==> config.mk <==
export PLATFORM = ihp-sg13g2
export DESIGN_NAME = rr_grant_payload_queue_flat
export DESIGN_NICKNAME = d
export VERILOG_FILES = /design/src/rtl/rr_grant_payload_queue_if.sv /design/src/rtl/rr_grant_payload_queue.sv /design/src/flat_wrapper.sv
export SDC_FILE = /design/constraint.sdc
export NUM_CORES = 1
export LEC_CHECK = 0
export BUFFER_PORTS_ARGS = -buffer_cell sg13g2_buf_2
export CORE_ASPECT_RATIO = 0.9
export CORE_MARGIN = 20
export CORE_UTILIZATION = 53
export CTS_CLUSTER_SIZE = 6
export DETAILED_ROUTE_END_ITERATION = 7
export PLACE_DENSITY_LB_ADDON = 0.1
export REMOVE_ABC_BUFFERS = 1
export SLEW_MARGIN = 20
export SYNTH_ARGS = -nofsm -noshare
export SYNTH_HDL_FRONTEND = slang
export SYNTH_SLANG_ARGS = --single-unit
==> constraint.sdc <==
create_clock -name clk -period 2.82 [get_ports clk]
set_input_delay 0.846 -clock clk [delete_from_list [all_inputs] [get_ports clk]]
set_output_delay 0.846 -clock clk [all_outputs]
set_load 0.03 [all_outputs]
==> src/rtl/rr_grant_payload_queue_if.sv <==
// Grant/payload/sink bundle between the arbiter side, the payload queue and its sink.
//   gnt       one-hot grant from the arbiter
//   in_data   packed agent payloads, agent i at [i*W +: W]
//   ack       capture acknowledge back to the granted agent (combinational)
//   out_valid queue head valid
//   out_ready sink accepts the head
//   out_id    agent index of the head entry
//   out_data  payload of the head entry
interface rr_grant_payload_queue_if #(
    parameter int unsigned N = 8,
    parameter int unsigned W = 8
);
    localparam int unsigned IDW = (N > 1) ? $clog2(N) : 1;

    logic [N-1:0]   gnt;
    logic [N*W-1:0] in_data;
    logic [N-1:0]   ack;
    logic           out_valid;
    logic           out_ready;
    logic [IDW-1:0] out_id;
    logic [W-1:0]   out_data;

    // Upstream arbiter/agents plus the sink.
    modport master (
        output gnt, in_data, out_ready,
        input  ack, out_valid, out_id, out_data
    );

    // The payload queue.
    modport slave (
        input  gnt, in_data, out_ready,
        output ack, out_valid, out_id, out_data
    );
endinterface

==> src/rtl/rr_grant_payload_queue.sv <==
// Captures the granted agent's payload into a small FIFO and drains it to a
// single ready/valid sink; acks the agent only when the payload is captured.
//   clk, rst_n  clock, asynchronous active-low reset
//   bus         grant/payload/sink bundle (slave side)
//   drop_cnt    saturating count of grants refused because the queue was full
//   gnt_err     sticky flag, set on a multi-hot grant
//
// Timing note: out_ready -> ack is a combinational path (a full queue can
// accept a push in the cycle it pops); it must be covered in the synthesis
// constraints together with gnt -> ack.
module rr_grant_payload_queue #(
    parameter int unsigned N     = 8,
    parameter int unsigned W     = 8,
    parameter int unsigned DEPTH = 2
) (
    input  logic                      clk,
    input  logic                      rst_n,
    rr_grant_payload_queue_if.slave   bus,
    output logic [15:0]               drop_cnt,
    output logic                      gnt_err
);
    localparam int unsigned IDW = (N > 1) ? $clog2(N) : 1;
    localparam int unsigned PW  = $clog2(DEPTH);
    localparam int unsigned CW  = PW + 1;

    typedef struct packed {
        logic [IDW-1:0] id;
        logic [W-1:0]   data;
    } entry_t;

    entry_t         mem [DEPTH];
    logic [PW-1:0]  wr_ptr, rd_ptr, rd_ptr_nxt;
    logic [CW-1:0]  count, count_nxt;
    entry_t         head_q, head_nxt, push_entry;
    logic           valid_q;
    logic [15:0]    drop_nxt;
    logic           err_nxt;

    logic onehot, multihot, pop, space, accept, drop;

    // Grant qualification and the capture decision.
    always_comb begin
        onehot   = (bus.gnt != '0) && ((bus.gnt & (bus.gnt - N'(1))) == '0);
        multihot = (bus.gnt != '0) && !onehot;
        pop      = valid_q & bus.out_ready;
        space    = (count < CW'(DEPTH)) | pop;
        accept   = onehot & space & rst_n;
        drop     = onehot & ~space;
        bus.ack  = accept ? bus.gnt : '0;
    end

    // Encode the grant and select that agent's payload.
    always_comb begin
        push_entry = '0;
        for (int unsigned i = 0; i < N; i++) begin
            if (bus.gnt[i]) begin
                push_entry.id   = IDW'(i);
                push_entry.data = bus.in_data[i*W +: W];
            end
        end
    end

    // Next queue state; the head register is preloaded with whatever entry
    // sits at the read pointer after this cycle, bypassing a same-cycle push.
    always_comb begin
        count_nxt  = count;
        rd_ptr_nxt = rd_ptr;
        head_nxt   = head_q;
        drop_nxt   = drop_cnt;
        err_nxt    = gnt_err | multihot;

        if (accept && !pop) begin
            count_nxt = count + CW'(1);
        end else if (pop && !accept) begin
            count_nxt = count - CW'(1);
        end
        if (pop) begin
            rd_ptr_nxt = rd_ptr + PW'(1);
        end
        if (count_nxt != '0) begin
            if (accept && (wr_ptr == rd_ptr_nxt)) begin
                head_nxt = push_entry;
            end else begin
                head_nxt = mem[rd_ptr_nxt];
            end
        end
        if (drop && (drop_cnt != 16'hFFFF)) begin
            drop_nxt = drop_cnt + 16'd1;
        end
    end

    // Control and head registers.
    always_ff @(posedge clk or negedge rst_n) begin
        if (!rst_n) begin
            count    <= '0;
            wr_ptr   <= '0;
            rd_ptr   <= '0;
            head_q   <= '0;
            valid_q  <= 1'b0;
            drop_cnt <= '0;
            gnt_err  <= 1'b0;
        end else begin
            count    <= count_nxt;
            rd_ptr   <= rd_ptr_nxt;
            head_q   <= head_nxt;
            valid_q  <= (count_nxt != '0);
            drop_cnt <= drop_nxt;
            gnt_err  <= err_nxt;
            if (accept) begin
                wr_ptr <= wr_ptr + PW'(1);
            end
        end
    end

    // Storage array; contents are qualified by count, so no reset needed.
    always_ff @(posedge clk) begin
        if (accept) begin
            mem[wr_ptr] <= push_entry;
        end
    end

    assign bus.out_valid = valid_q;
    assign bus.out_id    = head_q.id;
    assign bus.out_data  = head_q.data;
endmodule
==> src/flat_wrapper.sv <==
// flat-port wrapper written by rule: the top's interface ports become plain ports
module rr_grant_payload_queue_flat 
#(
    parameter int unsigned N     = 8,
    parameter int unsigned W     = 8,
    parameter int unsigned DEPTH = 2
)
  (clk, rst_n, drop_cnt, gnt_err, bus_gnt, bus_in_data, bus_out_ready, bus_ack, bus_out_valid, bus_out_id, bus_out_data);
  rr_grant_payload_queue_if #(.N(N), .W(W)) bus_i ();
  input  logic clk;
  input  logic rst_n;
  output logic [15:0] drop_cnt;
  output logic gnt_err;
  input wire logic [$bits(bus_i.gnt)-1:0] bus_gnt;
  input wire logic [$bits(bus_i.in_data)-1:0] bus_in_data;
  input wire logic [$bits(bus_i.out_ready)-1:0] bus_out_ready;
  output wire logic [$bits(bus_i.ack)-1:0] bus_ack;
  output wire logic [$bits(bus_i.out_valid)-1:0] bus_out_valid;
  output wire logic [$bits(bus_i.out_id)-1:0] bus_out_id;
  output wire logic [$bits(bus_i.out_data)-1:0] bus_out_data;
  assign bus_i.gnt = bus_gnt;
  assign bus_i.in_data = bus_in_data;
  assign bus_i.out_ready = bus_out_ready;
  assign bus_ack = bus_i.ack;
  assign bus_out_valid = bus_i.out_valid;
  assign bus_out_id = bus_i.out_id;
  assign bus_out_data = bus_i.out_data;
  rr_grant_payload_queue #(.N(N), .W(W), .DEPTH(DEPTH)) u_core (.clk(clk), .rst_n(rst_n), .bus(bus_i), .drop_cnt(drop_cnt), .gnt_err(gnt_err));
endmodule
==> results of run 1 <==
[layout make-up]
class                   instances  area [sq um]
fillers                       503          3320
tie cells                      22           160
clock buffers                   9           131
multi-input cells             233          2860
repair buffers                134          1180
flip-flops and latches         55          2690
clock inverters                 1          5.44
inverters                      24           131
[layer usage]
metal	routed length, um	up-vias
Metal5	0	-
Metal4	371	0
Metal3	5090	89
Metal2	7720	1332
Metal1	-	1481
[power breakdown]
| group | switching (uW) | internal, uW |
|---|---|---|
| combinational | 249 | 276 |
| clock | 158 | 119 |
| sequential | 59.6 | 1230 |
| total | 467 | 1630 |
[metrics by stage]
| stage | hold WS (ns) | cell area (sq um) |
|---|---|---|
| floorplan | 0.262 | 5840 |
| global placement | 0.275 | 7030 |
| detailed placement | 0.281 | 7030 |
| CTS | 0.295 | 7160 |
| global route | 0.313 | 7160 |
| finish | 0.296 | 7160 |
[registers in the layout, summed over array words and instances (netlist names)]
name                  cells
u_core.bus.out_data       8
u_core.drop_cnt          16
u_core.bus.out_id         3
u_core.bus.out_valid      1
u_core.rd_ptr             1
u_core.wr_ptr             1
u_core.mem               22
u_core.count              2
u_core.gnt_err            1
[placed cells by master (no fill, tap or decap), types with 11 or more instances in the layout]
cell type,Yosys,final
a21oi_1,18,18
a221oi_1,11,11
tiehi,1,22
buf_1,8,19
mux2_1,56,56
dfrbpq_1,55,55
xnor2_1,17,17
o21ai_1,30,30
nor2_1,11,11
nand2b_1,11,11
inv_1,24,25
buf_2,0,115
nand2_1,13,13
and2_1,19,19
[final timing paths]
kind                       cells after the start  slack (ns)                     end               start
hold reg to reg                                2        0.30        u_core.mem[1][8]    u_core.mem[1][8]
min in group asynchronous                      1        0.85     u_core.drop_cnt[14]               rst_n
hold / removal                                 2        0.30        u_core.mem[1][8]    u_core.mem[1][8]
setup reg to reg                               6        1.37     u_core.drop_cnt[14]  u_core.drop_cnt[1]
setup / recovery                               8         0.1              bus_ack[1]          bus_gnt[5]
max in group asynchronous                      3        1.44  u_core.bus.out_data[6]               rst_n
[cell families after synthesis]
group,count (synthesis),synth area share
AND/OR/NAND/NOR,89,0.145
AO/OA/AOI/OAI,69,0.119
multiplexers,57,0.175
flip-flops,55,0.455
XOR/XNOR,18,0.0441
other,1,0.00123
buffers and inverters,42,0.0610
[worst max-delay path, cell delays in order]
cell and delay (ns):
buf_2 0.09, or2_1 0.18, nor2_1 0.12, a221oi_1 0.14, nor3_2 0.15, buf_2 0.14, and2_1 0.10, buf_2 0.11
==> out/summary.txt, run 1 <==
status - finished clean
first-pass GRT wire length - 20500 um
final core occ - 0.683
P per Cell Area - 293 nW/um^2
number of clock sinks - 55
syn_area_per_cell - 17.9 sq um
initial drt markers - 246
post-route setup slack - 0.0986 ns
period utilization - 0.965
grt peak-use layer - Metal2
Vias/cell - 6.07
Max Cap Viol - 0
most common library cells after synthesis - mux2_1, dfrbpq_1, o21ai_1, inv_1, and2_1
WL/cell - 27.6 um
Slew Limit Headroom - 0.847
Syn Inst Count - 331
deepest clock path buffer count - 2
ranking of synthesized cells by area - dfrbpq_1, mux2_1, o21ai_1
CTS tree - done
initial antenna violation count - 0
Seq/Total Area, Yosys - 0.455
Core ar. - 10500 sq um
Residual DRC - 0
synthesized area - 5920 sq um
fin cells - 478
# resized after CTS - 0
most common cell in the synthesized netlist - mux2_1
TNS Setup - 0 ns
via count - 2902
DIE WIDTH - 151 um
total iterations of the first detailed-routing run - 4
placed cells - 468
synth unique cells - 31
Tmin final - 2.72 ns
Initial Util - 0.565
post-synth top area cell - dfrbpq_1
Hold-fix buffers, CTS - 0
critical path endpoint category - primary output
Placer Congestion - 0.542
max-fanout violation count - 0
nets@finish - 554
grt total ovfl - 0
Num CTS Buffers - 9
crit path max fanout - 7
Die Ht - 140 um
Metal3 GRT Util - 0.118
clk root buf - buf_4
Worst Tran Pin Value - 0.383 ns
detailed placer's ending HPWL - 10900 um
area growth from synthesis to layout - 20.9%
CP arrival - 1.88 ns
required time of the critical path - 1.97 ns
Final Hold Vio Count - 0
H-tree levels - 3
clk_skew - 0.00417 ns
I/O pins - 112
# diodes - 0
Hold/Removal Path Class - reg -> reg
Ys Warns - 1
Fmax - 367 MHz
area share of the largest cell type after synthesis - 0.455
layout cell share with drive strength beyond 1 - 0.274
peak supply drop - 2.79 mV
final setup vio count - 0
Metal2 Resource Use GR - 0.240
Lkg Pwr - 0.250 uW
# rows - 25
# Taps - 0
Metal4 Usage GRT - 0
postcts setup bufs - 0
Crit Path Class - in -> out
full die area - 21200 sq um
largest net degree at the start of global routing - 9
DRT Wirelength - 13200 um
CP Launch Type - input pin
Top FF cell, synth - dfrbpq_1
vias in the first global route - 2965
Seq cells post-synth - 55
IO Port Bufs - 111
Worst-path clk slew - 0.05 ns
worst-skew pair later-pin latency - 0.24 ns
Total GRT Usage - 0.0853
antenna-violating nets left - 0
Design Power - 2100 uW
RSZ-0062 raised after global routing - false
Setup Slack @ Placement - 0.114 ns
fin. max-slew vios - 0
Note: power is estimated with default switching activity, not from simulation.
==> run 2: changes to the inputs <==
==> constraint.sdc (replaced) <==
create_clock -name clk -period 2.82 [get_ports clk]
set_input_delay 0.141 -clock clk [delete_from_list [all_inputs] [get_ports clk]]
set_output_delay 0.141 -clock clk [all_outputs]
set_load 0.03 [all_outputs]
==> run 2 against run 1 <==
Via count decreased by 1.9%. Worst hold slack got worse by 0.18 ns. Clock skew increased by 0.0013 ns. Non-clock buffer count decreased by 1. Core utilization decreased by 0.12 points. Design area decreased by 0.18%. Sequential power about the same. Power about the same. Routed wire length increased by 0.46%. Clock power about the same. Final cell count decreased by 0.21%. Die area unchanged. Highest routed layer unchanged.
==> out/summary.txt, run 2 (synthesized netlist as in run 1, its figures left out) <==
# rows - 25
# fillers - 533
CP arrival - 2.02 ns
CTS tree - done
via count - 2848
DRT Wirelength - 13200 um
I/O pins - 112
total iterations of the first detailed-routing run - 4
Die Ht - 140 um
Hold-fix buffers, CTS - 0
crit path to - u_core.bus.out_data[3]
Placer Congestion - 0.550
Hold/Removal Path Class - in -> async
R2R Path Start - u_core.bus.out_valid
Vias/cell - 5.97
period utilization - 0.673
# diodes - 0
Lkg Pwr - 0.243 uW
post-route setup slack - 0.923 ns
CP Launch Point - bus_gnt[7]
area growth from synthesis to layout - 20.7%
full die area - 21200 sq um
Final Hold Vio Count - 0
required time of the critical path - 2.94 ns
Fmax - 527 MHz
critical path endpoint category - register
nets@finish - 553
antenna-violating nets left - 0
final setup vio count - 0
RSZ-0062 raised after global routing - false
Crit Path Class - in -> reg
most common cell after layout, fill and taps aside - buf_2
P per Cell Area - 293 nW/um^2
layout cell share with drive strength beyond 1 - 0.268
Initial Util - 0.565
initial drt markers - 159
first-pass GRT wire length - 20400 um
multi-input logic area - 2860 sq um
Setup Slack @ Placement - 0.703 ns
Max Cap Viol - 0
H-tree levels - 3
Biggest register - u_core.mem
IO Port Bufs - 111
initial antenna violation count - 0
TNS Setup - 0 ns
number of clock sinks - 55
postcts setup bufs - 0
Tmin final - 1.90 ns
clk_skew - 0.00547 ns
FF-to-FF path depth - 7
fin. max-slew vios - 0
Slew Limit Headroom - 0.741
detailed placer's ending HPWL - 11100 um
Largest register FFs - 22
Worst Tran Pin Value - 0.649 ns
FF-to-FF setup slack - 1.37 ns
crit path max fanout - 8
status - finished clean
commonest non-fill, non-tap cells in the layout - buf_2, mux2_1, dfrbpq_1
CP Launch Type - input pin
clk root buf - buf_4
# resized after CTS - 0
largest net degree at the start of global routing - 9
grt total ovfl - 0
Core ar. - 10500 sq um
DIE WIDTH - 151 um
Design Power - 2090 uW
Total GRT Usage - 0.0853
# Taps - 0
Residual DRC - 0
peak supply drop - 5.19 mV
r2r endpoint - u_core.bus.out_data[3]
vias in the first global route - 2945
Worst-path clk slew - 0.05 ns
deepest clock path buffer count - 2
Num CTS Buffers - 9
worst-skew pair later-pin latency - 0.24 ns
WL/cell - 27.8 um
max-fanout violation count - 0
register area - 2690 sq um
-- run 2: cell count changes in the layout (fill, tap and decap cells not counted), sizes merged --
| cell | change |
|---|---|
| buf | -1 |
-- run 2: area by class of cell --
cell class | count | area share
clock buffers | 9 | 0.0183
clock inverters | 1 | 0.000761
tie cells | 22 | 0.0223
inverters | 24 | 0.0183
multi-input cells | 233 | 0.400
flip-flops and latches | 55 | 0.377
repair buffers | 133 | 0.163
-- run 2: per-layer routing --
metal,wire length [um],global-route usage,part of all wire,vias to the layer above
Metal3,5260,0.121,0.40,72
Metal5,0,0,0,-
Metal4,448,0.00285,0.034,0
Metal1,-,-,-,1480
Metal2,7540,0.233,0.57,1296
-- run 2: worst min-delay path by stage --
stage               cells after the start                endpoint
finish                                  1     u_core.drop_cnt[11]
global route                            1     u_core.drop_cnt[11]
CTS                                     1     u_core.drop_cnt[11]
detailed placement                      2       u_core.mem[1][10]
global placement                        2       u_core.mem[1][10]
floorplan                               0  u_core.bus.out_data[0]
-- run 2: report_power, final --
group          internal (uW)  total, uW  switching, uW
Clock                    119        276            157
Combinational            273        521            249
Sequential              1230       1300           62.1
-- run 2: worst max-delay path: stages --
cell and delay [ns]:
buf_2 0.06, buf_1 0.13, or2_1 0.17, and2_1 0.10, a221oi_1 0.55, nor2_2 0.20, mux2_2 0.22, buf_1 0.24
mux2_1 0.22
-- run 2: through the flow --
| stage | cell area, sq um | std cells | hold WS (ns) | util |
|---|---|---|---|---|
| 6_report | 7150 | 477 | 0.121 | 0.682 |
| 5_1_grt | 7150 | 477 | 0.103 | 0.682 |
| 4_1_cts | 7150 | 477 | 0.111 | 0.682 |
| 3_5_place_dp | 7010 | 467 | 0.283 | 0.669 |
| 3_3_place_gp | 7010 | 467 | 0.271 | 0.669 |
| 2_1_floorplan | 5840 | 334 | 0.238 | - |
